$ cat src/rtl/branch_resolve_unit_pkg.sv
// Shared types for the branch resolve path.
//   t_flag    : ALU SUB flags; carryOut=1 means a borrow occurred (rs1 < rs2 unsigned)
//   t_brcond  : branch condition in funct3 encoding (010/011 are reserved)
//   PC_INC    : fall-through increment
package defs;

  typedef struct packed {
    logic zero;
    logic sign;
    logic overflow;
    logic carryOut;
  } t_flag;

  typedef enum logic [2:0] {
    BEQ  = 3'b000,
    BNE  = 3'b001,
    BLT  = 3'b100,
    BGE  = 3'b101,
    BLTU = 3'b110,
    BGEU = 3'b111
  } t_brcond;

  localparam int PC_INC = 4;

endpackage

$ cat src/rtl/branch_resolve_unit_cond_eval.sv
// br_cond_eval: combinational branch condition evaluator.
// Ports:
//   i_flag    in  t_flag     SUB flags of rs1-rs2
//   i_cond    in  [2:0]      funct3 condition
//   o_taken   out            condition holds
//   o_illegal out            reserved encoding (never taken)
module br_cond_eval
  import defs::*;
(
  input  t_flag      i_flag,
  input  logic [2:0] i_cond,
  output logic       o_taken,
  output logic       o_illegal
);

  logic w_eq;
  logic w_lt;
  logic w_ltu;

  assign w_eq  = i_flag.zero;
  // Signed less-than survives overflow: the sign is wrong exactly when overflow is set.
  assign w_lt  = i_flag.sign ^ i_flag.overflow;
  assign w_ltu = i_flag.carryOut;

  always_comb begin
    o_taken   = 1'b0;
    o_illegal = 1'b0;
    case (i_cond)
      BEQ:     o_taken = w_eq;
      BNE:     o_taken = ~w_eq;
      BLT:     o_taken = w_lt;
      BGE:     o_taken = ~w_lt;
      BLTU:    o_taken = w_ltu;
      BGEU:    o_taken = ~w_ltu;
      default: o_illegal = 1'b1;
    endcase
  end

endmodule

$ cat src/rtl/branch_resolve_unit.sv
// branch_resolve_unit: two-stage conditional branch resolver.
// Stage 1 captures flags/condition/PC operands; stage 2 holds the resolved
// result (taken, target, fall-through, illegal). Valid/ready on both sides.
// Ports:
//   iClk, iRst            clock, synchronous active-high reset
//   iValid/oReady         input handshake
//   iFlag, iCond          ALU SUB flags and funct3 condition
//   iPC, iOffset          branch PC and sign-extended offset
//   iFlush                drop all in-flight entries
//   oValid/iReady         output handshake
//   oTaken, oTarget, oNextPC, oIllegal   resolved result
//   oBrCnt, oTakenCnt     saturating statistics counters
module branch_resolve_unit
  import defs::*;
#(
  parameter int N     = 32,
  parameter int CNT_W = 16
) (
  input  logic             iClk,
  input  logic             iRst,
  input  logic             iValid,
  output logic             oReady,
  input  t_flag            iFlag,
  input  logic [2:0]       iCond,
  input  logic [N-1:0]     iPC,
  input  logic [N-1:0]     iOffset,
  input  logic             iFlush,
  output logic             oValid,
  input  logic             iReady,
  output logic             oTaken,
  output logic [N-1:0]     oTarget,
  output logic [N-1:0]     oNextPC,
  output logic             oIllegal,
  output logic [CNT_W-1:0] oBrCnt,
  output logic [CNT_W-1:0] oTakenCnt
);

  localparam logic [CNT_W-1:0] CNT_MAX = '1;

  logic             r_s1_valid;
  t_flag            r_s1_flag;
  logic [2:0]       r_s1_cond;
  logic [N-1:0]     r_s1_pc;
  logic [N-1:0]     r_s1_off;

  logic             r_s2_valid;
  logic             r_taken;
  logic [N-1:0]     r_target;
  logic [N-1:0]     r_nextpc;
  logic             r_illegal;

  logic [CNT_W-1:0] r_br_cnt;
  logic [CNT_W-1:0] r_taken_cnt;

  logic             w_s1_adv;
  logic             w_accept;
  logic             w_out_hs;
  logic             w_taken;
  logic             w_illegal;

  assign w_s1_adv = ~r_s2_valid | iReady;
  assign oReady   = ~r_s1_valid | w_s1_adv;
  assign w_accept = iValid & oReady;
  assign w_out_hs = r_s2_valid & iReady;

  br_cond_eval u_cond_eval (
    .i_flag    (r_s1_flag),
    .i_cond    (r_s1_cond),
    .o_taken   (w_taken),
    .o_illegal (w_illegal)
  );

  // Valid bits: reset, then flush, then normal advance.
  always_ff @(posedge iClk) begin
    if (iRst) begin
      r_s1_valid <= 1'b0;
      r_s2_valid <= 1'b0;
    end else if (iFlush) begin
      r_s1_valid <= 1'b0;
      r_s2_valid <= 1'b0;
    end else begin
      if (w_s1_adv) r_s2_valid <= r_s1_valid;
      if (oReady)   r_s1_valid <= iValid;
    end
  end

  // Stage 1 data is don't-care while invalid, so it is not reset.
  always_ff @(posedge iClk) begin
    if (!iRst && !iFlush && w_accept) begin
      r_s1_flag <= iFlag;
      r_s1_cond <= iCond;
      r_s1_pc   <= iPC;
      r_s1_off  <= iOffset;
    end
  end

  // Stage 2 results only load when a valid entry moves in, so they hold under backpressure.
  always_ff @(posedge iClk) begin
    if (iRst) begin
      r_taken   <= 1'b0;
      r_target  <= '0;
      r_nextpc  <= '0;
      r_illegal <= 1'b0;
    end else if (!iFlush && w_s1_adv && r_s1_valid) begin
      r_taken   <= w_taken;
      r_target  <= r_s1_pc + r_s1_off;
      r_nextpc  <= r_s1_pc + N'(PC_INC);
      r_illegal <= w_illegal;
    end
  end

  always_ff @(posedge iClk) begin
    if (iRst) begin
      r_br_cnt    <= '0;
      r_taken_cnt <= '0;
    end else if (!iFlush && w_out_hs) begin
      if (r_br_cnt != CNT_MAX) r_br_cnt <= r_br_cnt + 1'b1;
      if (r_taken && (r_taken_cnt != CNT_MAX)) r_taken_cnt <= r_taken_cnt + 1'b1;
    end
  end

  assign oValid    = r_s2_valid;
  assign oTaken    = r_taken;
  assign oTarget   = r_target;
  assign oNextPC   = r_nextpc;
  assign oIllegal  = r_illegal;
  assign oBrCnt    = r_br_cnt;
  assign oTakenCnt = r_taken_cnt;

endmodule
$ cat config.mk
export PLATFORM = ihp-sg13g2
export DESIGN_NAME = branch_resolve_unit
export DESIGN_NICKNAME = d
export VERILOG_FILES = /design/src/rtl/branch_resolve_unit_pkg.sv /design/src/rtl/branch_resolve_unit_cond_eval.sv /design/src/rtl/branch_resolve_unit.sv
export SDC_FILE = /design/constraint.sdc
export NUM_CORES = 1
export LEC_CHECK = 0
export ABC_AREA = 1
export BUFFER_PORTS_ARGS = -buffer_cell sg13g2_buf_2
export CORE_ASPECT_RATIO = 0.8
export CORE_MARGIN = 20
export CORE_UTILIZATION = 50
export CTS_CLUSTER_SIZE = 5
export DETAILED_ROUTE_END_ITERATION = 16
export PLACE_DENSITY = 0.74
export SLEW_MARGIN = 20
export SYNTH_ARGS = -nofsm -noshare
export SYNTH_HDL_FRONTEND = slang
export SYNTH_SLANG_ARGS = --single-unit
$ cat constraint.sdc
create_clock -name iClk -period 7.38 [get_ports iClk]
set_input_delay 2.214 -clock iClk [delete_from_list [all_inputs] [get_ports iClk]]
set_output_delay 2.214 -clock iClk [all_outputs]
set_load 0.05 [all_outputs]
# Word-level counts from Yosys, hierarchy flattened
# Cells that the tools add are included.
dict set report totals {
  register_bits 171
  inputBits 76
  out_inout_bits 100
  wordCells 51
}
dict set report op_classes {
  addsub 4
  eq_ne 7
  muxes 2
  bitwise 10
  reduce_logical 13
}
# cell n
set op_table {}
lappend op_table {{$add A16 B1 Y16 const B} 2}
lappend op_table {{$add A32 B3 Y32 const B} 1}
lappend op_table {{$add A32 B32 Y32} 1}
lappend op_table {{$ne A16 B16 Y1 const B} 2}
lappend op_table {{$eq A3 B3 Y1 const B} 4}
lappend op_table {{$logic_and A1 B1 Y1} 6}
lappend op_table {{$pmux W1 S6} 1}
lappend op_table {{$reduce_or A6 Y1} 1}
lappend op_table {{$not A1 Y1} 5}
lappend op_table {{$reduce_and A2 Y1} 2}
lappend op_table {{$eq A3 B1 Y1 const B} 1}
lappend op_table {{$logic_not A3 Y1} 1}
lappend op_table {{$and A1 B1 Y1} 2}
lappend op_table {{$logic_not A1 Y1} 2}
lappend op_table {{$or A1 B1 Y1} 2}
lappend op_table {{$reduce_or A2 Y1} 1}
lappend op_table {{$mux W1} 1}
lappend op_table {{$xor A1 B1 Y1} 1}

# Logic depth before layout (Yosys ltp)
# Gate-level depths: netlist (run 1).
dict set report depth {
  ltp_word 5
  ltp_mapped 36
}

# By module
# Synthesis (run 1) repeated with hierarchy kept, for this count alone.
dict set report hier_totals {
  cells_unflattened 1064
  hier_area_um2 15901.4
}
# module n_inst cells_per_inst area_each_um2 seq_area_each_um2
set modules_own_cells {}
lappend modules_own_cells {branch_resolve_unit 1 1046 15756.2 8377.1}
lappend modules_own_cells {br_cond_eval 1 18 145.2 0.0}

# Worst setup path before layout (run 1)
# Ideal clock, no wire load.
dict set report synth_path {
  path_type {input to output}
  from {in iReady}
  to {out oReady}
  arrival_time_ps 2594
  slack_ps 2572
  stages 2
  path_buffers 0
  cell_sequence {nor2_1 -> nand2_1}
}
dict set report synth_between {
  elab_chain_cells 2
}
# item line_no
set synth_lines {}
lappend synth_lines {{from (decl)} branch_resolve_unit.sv:29} ;# input logic iReady,
lappend synth_lines {{$or A1 B1 Y1} branch_resolve_unit.sv:61} ;# assign w_s1_adv = ~r_s2_valid | iReady;
lappend synth_lines {{$or A1 B1 Y1} branch_resolve_unit.sv:62} ;# assign oReady = ~r_s1_valid | w_s1_adv;
lappend synth_lines {{to (decl)} branch_resolve_unit.sv:22} ;# output logic oReady,
# Every way passes these cells.

# Final worst setup path (run 1)
# Same ends and word-level chain as after synthesis.

==> flow_summary.yaml, run 1 <==
synthesis:
  yosys-top-cells-count: "dfrbpq_1 (171), nand2_1 (154), a21oi_1 (146)"
  ys_seq_area_frac: 0.5331
  syn_inst: 1037
  avgSynthCellArea_sq_um: 15.15
  yosys.area_share.simple: 0.2094
  synth_cell_types: 23
  synth_xor_xnor_area_share: 0.04157
  ys_seq_elements: 171
  synthTopCellsByArea: "dfrbpq_1 (53%), a21oi_1 (8.4%), nand2_1 (7.1%), nor2_1 (5.6%), o21ai_1 (4.4%)"
  synth_most_common_cell: "dfrbpq_1"
  netlist_area_sq_um: 15710
  synth_flop_cell: "dfrbpq_1"
  synth-compound-area-share: 0.1291
  synth_comb_area_leader: "simple AND/OR/NAND/NOR gates"
  muxShareOfSynthArea: 0.02194
  netlist.area_leader.share: 0.5331
  synth_top_area_cell: "dfrbpq_1"
  yosysWarnings: 1
power_and_ir_drop:
  power_w: 0.002666
  p_leak_nw: 774.4
  ir_drop_mv: 2.825
  power_density_nw_per_um2: 131.9
flow_run:
  drv_cap: 0
clocking:
  clock_latency_ns: 0.37
  path_clk_slew_ns: 0.03
  cts.htree.levels: 5
  clockRootBuffer: "buf_8"
  cts_sinks: 171
  ctsHoldBuffers: 0
  cts_setup_buffers: 0
  cts_tree: "built"
  numCtsBuffers: 49
  cts_max_path_buffers: 3
  cts-resized-gates: 0
global_routing:
  antenna_found_initial: 0
  grt_util_all_layers: 0.08595
  use_metal4: 0.001403
  metal3_usage: 0.1374
  overflow: 0
  grt_max_degree: 17
  busiest_layer: "Metal2"
  use_metal2: 0.2142
  grt_pass1_wl_mm: 47.81
  grt_pass1_vias: 7642
finish:
  drive_gt1_frac: 0.1756
  finalNetCount: 1525
  antenna-diode-count: 0
  seq_area_sq_um: 8377
  nFillCells: 1551
  multi_input_area_sq_um: 6316
  area_delta_synth_final_pct: 28.65
routing:
  detail_route.wl_per_cell_microns: 20.78
  routed_wl_mm: 30.29
  drcViolationCount: 0
  vias: 7334
  first_pass_iters: 4
  drtIter0Drc: 302
  via_per_inst: 5.030
  antenna_left: 0
place:
  hpwl_mm: 24.46
  place.port_buffers: 175
  place_congestion: 0.5460
setup_path:
  crit_end: "oReady"
  startpoint_type: "input pin"
  crit_required_ns: 5.17
  end_kind: "primary output"
  rr_endpoint: "oNextPC[31]"
  r2r.worst_path.cells: 35
  arrival_ns: 2.66
  rrSetupSlack_ns: 4.26
  startpoint: "iReady"
  critPathKind: "input pin to primary output"
  reg2reg_from: "r_s1_pc[2]"
  path_max_fanout: 3
die:
  io_pins: 176
  core-area_sq_um: 30650
  start_util: 0.5127
  fp.dieArea_sq_um: 47290
  rows: 41
  tapCellCount: 0
  fp.dieW_microns: 238.2
  die_height_microns: 198.6
status:
  status: "complete, but fails checks"
  violations: "max-fanout violations"
timing:
  slew_headroom: 0.8307
  min_period_ns: 4.870
  worst_pin_slew_ns: 0.4245
  finalSetupViolations: 0
  rsz0062_at_grt: "false"
  hold_violations: 0
  fin_setup_tns_ns: 0
  timing.fmax_mhz: 205.3
  drv_fanout: 1
  final-max-slew-violation-count: 0
  fin_crit_sh: 0.6599
  skew_ns: 0.007134
worst_hold_path:
  hold_path_class: "flop to flop"
## cell usage in the layout, fill, tap and decap left out
cell type | Yosys | layout
a21oi_2 | 1 | 1
nor3_1 | 33 | 33
buf_1 | 40 | 56
mux2_1 | 19 | 19
buf_8 | 0 | 33
xor2_1 | 13 | 13
o21ai_1 | 76 | 76
nor2_2 | 11 | 11
inv_1 | 122 | 133
nand3_1 | 24 | 24
nand4_1 | 2 | 2
tiehi | 1 | 171
nand2_2 | 7 | 7
inv_2 | 8 | 8
nand2b_1 | 28 | 28
buf_2 | 0 | 175
nor3_2 | 5 | 5
xnor2_1 | 32 | 32
a21oi_1 | 146 | 146
nand2_1 | 154 | 154
and3_1 | 3 | 3
dfrbpq_1 | 171 | 171
nor2b_1 | 19 | 19
buf_16 | 0 | 16
nor2_1 | 121 | 121
nand3b_1 | 1 | 1
## cell families after synthesis
| kind of cell | count (synthesis) |
|---|---|
| AND/OR/NAND/NOR | 408 |
| AO/OA/AOI/OAI | 223 |
| flip-flops | 171 |
| buffers and inverters | 170 |
| XOR/XNOR | 45 |
| multiplexers | 19 |
| other | 1 |
## flip-flops by register name, summed over array words and instances (netlist names)
register    flops
oNextPC        32
oTaken          1
r_s1_cond       3
r_s1_flag       4
oTarget        32
r_s1_off       32
oBrCnt         16
oTakenCnt      16
oIllegal        1
r_s1_pc        32
r_s1_valid      1
oValid          1
## layout make-up
class,instances,share of cell area
flip-flops and latches,171,0.4144
multi-input cells,695,0.3125
repair buffers,231,0.09865
clock buffers,49,0.07441
tie cells,171,0.06139
inverters,130,0.03572
clock inverters,11,0.002962
## power by group
part / total (W) / internal [W] / switching (W)
clock network: 0.000949 / 0.000647 / 0.000301
logic: 0.000346 / 0.000135 / 0.000211
registers: 0.00137 / 0.00134 / 0.0000341
total: 0.00267 / 0.00212 / 0.000546
## critical path, stage by stage
cell	delay [ns]
buf_2	0.06
nor2_1	0.11
nand2_1	0.11
buf_2	0.16
## worst min path at each step
stage	end	startpoint	cells past startpoint	slack (ns)
2_1_floorplan	r_s1_flag[0]	r_s1_flag[0]	2	0.28
3_3_place_gp	oIllegal	oIllegal	2	0.29
3_5_place_dp	r_s1_off[8]	r_s1_off[8]	2	0.30
4_1_cts	oTakenCnt[14]	oTakenCnt[14]	2	0.30
5_1_grt	r_s1_off[9]	r_s1_off[9]	2	0.31
6_report	r_s1_off[8]	r_s1_off[8]	2	0.30
## stage by stage
step	setup WS [ns]	hold slack [ns]	area, sq um	std cells	utilization
floorplan	2.572	0.2797	16950	1207	-
global placement	2.541	0.2927	18650	1398	0.6085
detailed placement	2.518	0.2960	18650	1398	0.6085
CTS	2.518	0.3030	20210	1458	0.6595
global route	2.468	0.3133	20210	1458	0.6595
finish	2.510	0.2997	20210	1458	0.6595
## per-layer routing
metal | part of all wire | routed length, microns | up-vias
Metal5 | 0 | 0 | -
Metal3 | 0.44 | 13240 | 87
Metal2 | 0.54 | 16450 | 3123
Metal4 | 0.020 | 609 | 0
Metal1 | - | - | 4124
Power figures use the tool's default switching activity.
==> run 2, diff against run 1 <==
clock period = 5.1 ns   (was 7.38 ns; I/O delays follow)
==> run 2 against run 1 <==
  * The run still ends with max-fanout violations unresolved
  * Register-to-register slack worse by 2.2 ns
  * Clock-buffer cell count unchanged
  * Setup slack got worse by 0.91 ns
  * Worst hold slack better by 0.0031 ns
  * Sequential share of layout area is essentially flat
  * Total power up 45%
  * Clock skew increased by 0.00061 ns
  * Cell area hardly changed
  * Global-route usage hardly changed
  * Critical endpoint unchanged
  * Highest routed layer unchanged
==> flow_summary.yaml, run 2 (synthesis results as in run 1) <==
setup_path:
  reg2reg_from: "r_s1_pc[3]"
  crit_required_ns: 3.57
  startpoint: "iReady"
  path_max_fanout: 3
  end_kind: "primary output"
  rr_endpoint: "oNextPC[31]"
  cp_num_buf_inv: 2
  cp_cell_sequence: "buf_2 -> nor2_1 -> nand2_1 -> buf_2"
  cp_slowest_cell: "buf_2"
  startpoint_type: "input pin"
  r2r.worst_path.cells: 35
  path_common_cell: "buf_2"
  rrSetupSlack_ns: 2.03
  arrival_ns: 1.97
  critPathKind: "input pin to primary output"
  worst_path_largest_cell_delay_ns: 0.17
  cp_top_family: "buffers and inverters"
timing:
  timing.fmax_mhz: 285.5
  hold_slack_ns: 0.3028
  drv_fanout: 1
  min_period_ns: 3.503
  rsz0062_at_grt: "false"
  finalSetupViolations: 0
  skew_ns: 0.007743
  final-max-slew-violation-count: 0
  fin_setup_tns_ns: 0
  hold_violations: 0
  fin_crit_sh: 0.6868
  slew_headroom: 0.7628
  worst_pin_slew_ns: 0.5947
power_and_ir_drop:
  intPower_w: 0.003067
  seq_power_share: 0.514
  power_density_nw_per_um2: 191.0
  ir_drop_mv: 2.553
  p_sw_frac: 0.2059
  clockPowerShare: 0.356
  p_leak_nw: 760.0
  switching_power_w: 0.0007953
  combPwrFrac: 0.130
die:
  fp.dieW_microns: 238.2
  fp.dieArea_sq_um: 47290
  die_height_microns: 198.6
  start_util: 0.5127
  rows: 41
  io_pins: 176
  tapCellCount: 0
  core-area_sq_um: 30650
worst_hold_path:
  hold_path_end: "r_s1_off[13]"
  hold_path_class: "flop to flop"
  hp-start: "r_s1_off[13]"
  holdPathStages: 2
place:
  hpwl_mm: 24.67
  dp.cells: 1400
  place.port_buffers: 175
  place_congestion: 0.5401
routing:
  antenna_left: 0
  first_pass_iters: 4
  vias: 7412
  via_per_inst: 5.077
  drtIter0Drc: 303
  routed_wl_mm: 30.54
  drcViolationCount: 0
  detail_route.wl_per_cell_microns: 20.92
clocking:
  cts_max_path_buffers: 3
  path_clk_slew_ns: 0.03
  numCtsBuffers: 49
  ctsHoldBuffers: 0
  cts-resized-gates: 0
  clock_latency_ns: 0.37
  cts_tree: "built"
  cts.htree.levels: 5
  cts_setup_buffers: 0
  cts_sinks: 171
  clockRootBuffer: "buf_8"
finish:
  final_util: 0.6600
  layout_commonest_cell: "buf_2"
  area_delta_synth_final_pct: 28.74
  finalNonFillerCells: 1460
  antenna-diode-count: 0
  finalNetCount: 1527
  drive_gt1_frac: 0.1753
  final_cell_mix: "buf_2 (175), dfrbpq_1 (171), tiehi (171)"
global_routing:
  antenna_found_initial: 0
  grt_max_degree: 17
  overflow: 0
  grt_pass1_wl_mm: 48.00
  grt_util_all_layers: 0.08564
  grt_pass1_vias: 7688
status:
  violations: "max-fanout violations"
  status: "complete, but fails checks"
flow_run:
  drv_cap: 0
[run 2: routing by layer]
layer	wire, microns	part of all wire	global-route usage
Metal2	16590	0.54	0.2130
Metal3	13450	0.44	0.1377
Metal4	500	0.016	0.0007481
Metal5	0	0	0
[run 2: area by class of cell]
class                   count  area (sq um)
clock inverters            11         59.88
clock buffers              49          1504
tie cells                 171          1241
flip-flops and latches    171          8377
inverters                 130         722.1
fillers                  1617         10420
repair buffers            233          2009
multi-input cells         695          6316
[run 2: power groups by stage]
| stage | sequential [W] | combinational [W] | clock [W] |
|---|---|---|---|
| after floorplan | 0.00202 | 0.000352 | 0 |
| after global placement | 0.00200 | 0.000487 | 0 |
| after detailed placement | 0.00200 | 0.000499 | 0 |
| after CTS | 0.00199 | 0.000503 | 0.00139 |
| after global routing | 0.00199 | 0.000571 | 0.00145 |
| final | 0.00199 | 0.000503 | 0.00137 |
[run 2: worst max-delay path by stage]
stage	endpoint	slack, ns	depth (start not counted)
after global placement	oReady	1.62	4
after global routing	oTarget[31]	1.50	36
final	oReady	1.60	4
after CTS	oReady	1.60	4
after floorplan	oReady	1.66	2
after detailed placement	oReady	1.60	4
[run 2: through the flow]
| stage | area, sq um | total power [W] | setup WS, ns |
|---|---|---|---|
| after floorplan | 16950 | 0.002368 | 1.660 |
| after global placement | 18660 | 0.002484 | 1.622 |
| after detailed placement | 18660 | 0.002498 | 1.602 |
| after CTS | 20230 | 0.003882 | 1.601 |
| after global routing | 20230 | 0.004018 | 1.501 |
| final | 20230 | 0.003863 | 1.597 |
[run 2: worst reg2reg max path: cells and delay by family (launching register included)]
| kind | cells | stage delay [ns] |
|---|---|---|
| AO/OA/AOI/OAI | 1 | 0.06 |
| XOR/XNOR | 1 | 0.11 |
| buffers and inverters | 10 | 0.46 |
| flip-flops | 1 | 0.21 |
| AND/OR/NAND/NOR | 23 | 2.11 |
==> run 3, diff against run 2 <==
clock period = 3.3 ns   (was 5.1 ns; I/O delays follow)
==> run 3 against run 2 <==
  * The flow still finishes with violations (max-fanout violations)
  * Routed wire length rose by 5.6%
  * Sequential share of layout area decreased by 0.37 points
  * Clock power increased by 55%
  * Setup slack worse by 1.4 ns
  * Critical path type is now flop to flop
  * Critical endpoint is now oNextPC[30]
  * Largest cell class unchanged
==> flow_summary.yaml, run 3 (synthesis results as in run 1) <==
die:
  rows: 41
  fp.dieW_microns: 238.2
  fp.dieArea_sq_um: 47290
  io_pins: 176
  start_util: 0.5127
  core-area_sq_um: 30650
  die_height_microns: 198.6
  tapCellCount: 0
routing:
  detail_route.wl_per_cell_microns: 21.74
  drtIter0Drc: 284
  drcViolationCount: 0
  first_pass_iters: 4
  routed_wl_mm: 32.25
  vias: 7525
  antenna_left: 0
  via_per_inst: 5.074
clocking:
  clock_latency_ns: 0.37
  cts_tree: "built"
  path_clk_slew_ns: 0.03
  numCtsBuffers: 49
  clockRootBuffer: "buf_8"
  cts_sinks: 171
  cts_max_path_buffers: 3
  cts.htree.levels: 5
  ctsHoldBuffers: 0
timing:
  finalSetupViolations: 0
  fin_crit_sh: 0.9272
  hold_violations: 0
  min_period_ns: 3.060
  slew_headroom: 0.7568
  final-max-slew-violation-count: 0
  timing.fmax_mhz: 326.8
  worst_pin_slew_ns: 0.6099
  finalWorstSetupSlack_ns: 0.2403
  skew_ns: 0.007736
  drv_fanout: 1
global_routing:
  antenna_found_initial: 0
  grt_pass1_wl_mm: 49.90
  overflow: 0
  grt_pass1_vias: 7730
  grt_util_all_layers: 0.08979
  grt_max_degree: 17
flow_run:
  drv_cap: 0
finish:
  final_util: 0.6665
  multi_input_area_sq_um: 6330
  nFillCells: 1577
  drive_gt1_frac: 0.1814
  area_delta_synth_final_pct: 30.00
  finalNetCount: 1550
  final_cell_mix: "buf_2 (180), tiehi (171), dfrbpq_1 (167)"
  antenna-diode-count: 0
  layout_commonest_cell: "buf_2"
  seq_area_sq_um: 8384
place:
  place.port_buffers: 175
  hpwl_mm: 25.85
  place_congestion: 0.5485
  preCtsSetupSlack_ns: 0.2028
setup_path:
  crit_required_ns: 3.55
  path_max_fanout: 3
  critPathKind: "flop to flop"
  end_kind: "flop"
  path_common_cell: "nor2_2"
  rr_endpoint: "oNextPC[30]"
  startpoint_type: "flop"
  arrival_ns: 3.31
  cp_slowest_cell: "dfrbpq_2"
  rrSetupSlack_ns: 0.24
  reg2reg_from: "r_s1_pc[3]"
  worst_path_largest_cell_delay_ns: 0.20
  r2r.worst_path.cells: 35
worst_hold_path:
  hp-start: "r_s1_off[14]"
  hold_path_class: "flop to flop"
  hold_path_end: "r_s1_off[14]"
  holdPathStages: 2
power_and_ir_drop:
  power_density_nw_per_um2: 294.1
  ir_drop_mv: 5.903
  p_leak_nw: 749.5
  power_w: 0.006007
status:
  violations: "max-fanout violations"
  status: "complete, but fails checks"
[run 3: cell types whose count changed in the layout (fill, tap and decap cells not counted), sizes merged]
cell,change
buf,+23
[run 3: cell type report]
class,instances,area share
inverters,130,0.03535
repair buffers,256,0.1069
multi-input cells,695,0.3099
clock inverters,11,0.002931
flip-flops and latches,171,0.4105
tie cells,171,0.06076
clock buffers,49,0.07364
[run 3: worst max-delay path by stage]
stage | slack (ns) | endpoint | start
2_1_floorplan | 0.66 | oNextPC[31] | r_s1_pc[3]
3_3_place_gp | 0.35 | oNextPC[31] | r_s1_pc[2]
3_5_place_dp | 0.20 | oNextPC[31] | r_s1_pc[2]
4_1_cts | 0.19 | oNextPC[31] | r_s1_pc[2]
5_1_grt | -0.05 | oNextPC[30] | r_s1_pc[3]
6_report | 0.24 | oNextPC[30] | r_s1_pc[3]
[run 3: per-layer routing]
metal | routed length, microns | up-vias | global-route usage
Metal1 | - | 4180 | -
Metal3 | 14210 | 97 | 0.1449
Metal4 | 568 | 0 | 0.0008416
Metal2 | 17470 | 3248 | 0.2226
Metal5 | 0 | - | 0
[run 3: report_power, final]
group          internal [W]  switching (W)
combinational      0.000313       0.000496
sequential          0.00299      0.0000782
clock               0.00145       0.000678
[run 3: repair_timing]
action                     4_1_cts  5_1_grt
setup endpoints to repair        0        5
setup buffers                    0       20
gates resized for setup          0        8
[run 3: metrics by stage]
stage	hold WS [ns]	area, sq um	cells	setup TNS [ns]
floorplan	0.2797	16950	1207	0
detailed placement	0.2962	18700	1403	0
CTS	0.3029	20260	1463	0
finish	0.3005	20430	1483	0
global placement	0.2927	18700	1403	0
global route	0.3144	20430	1483	-0.1043
[run 3: critical path: cells and delay by family (launching register included)]
kind            cells  cell delay [ns]
xor+xnor            1             0.09
simple gates       22             2.05
buf+inv            11             0.55
flops               1             0.20
compound gates      1             0.06
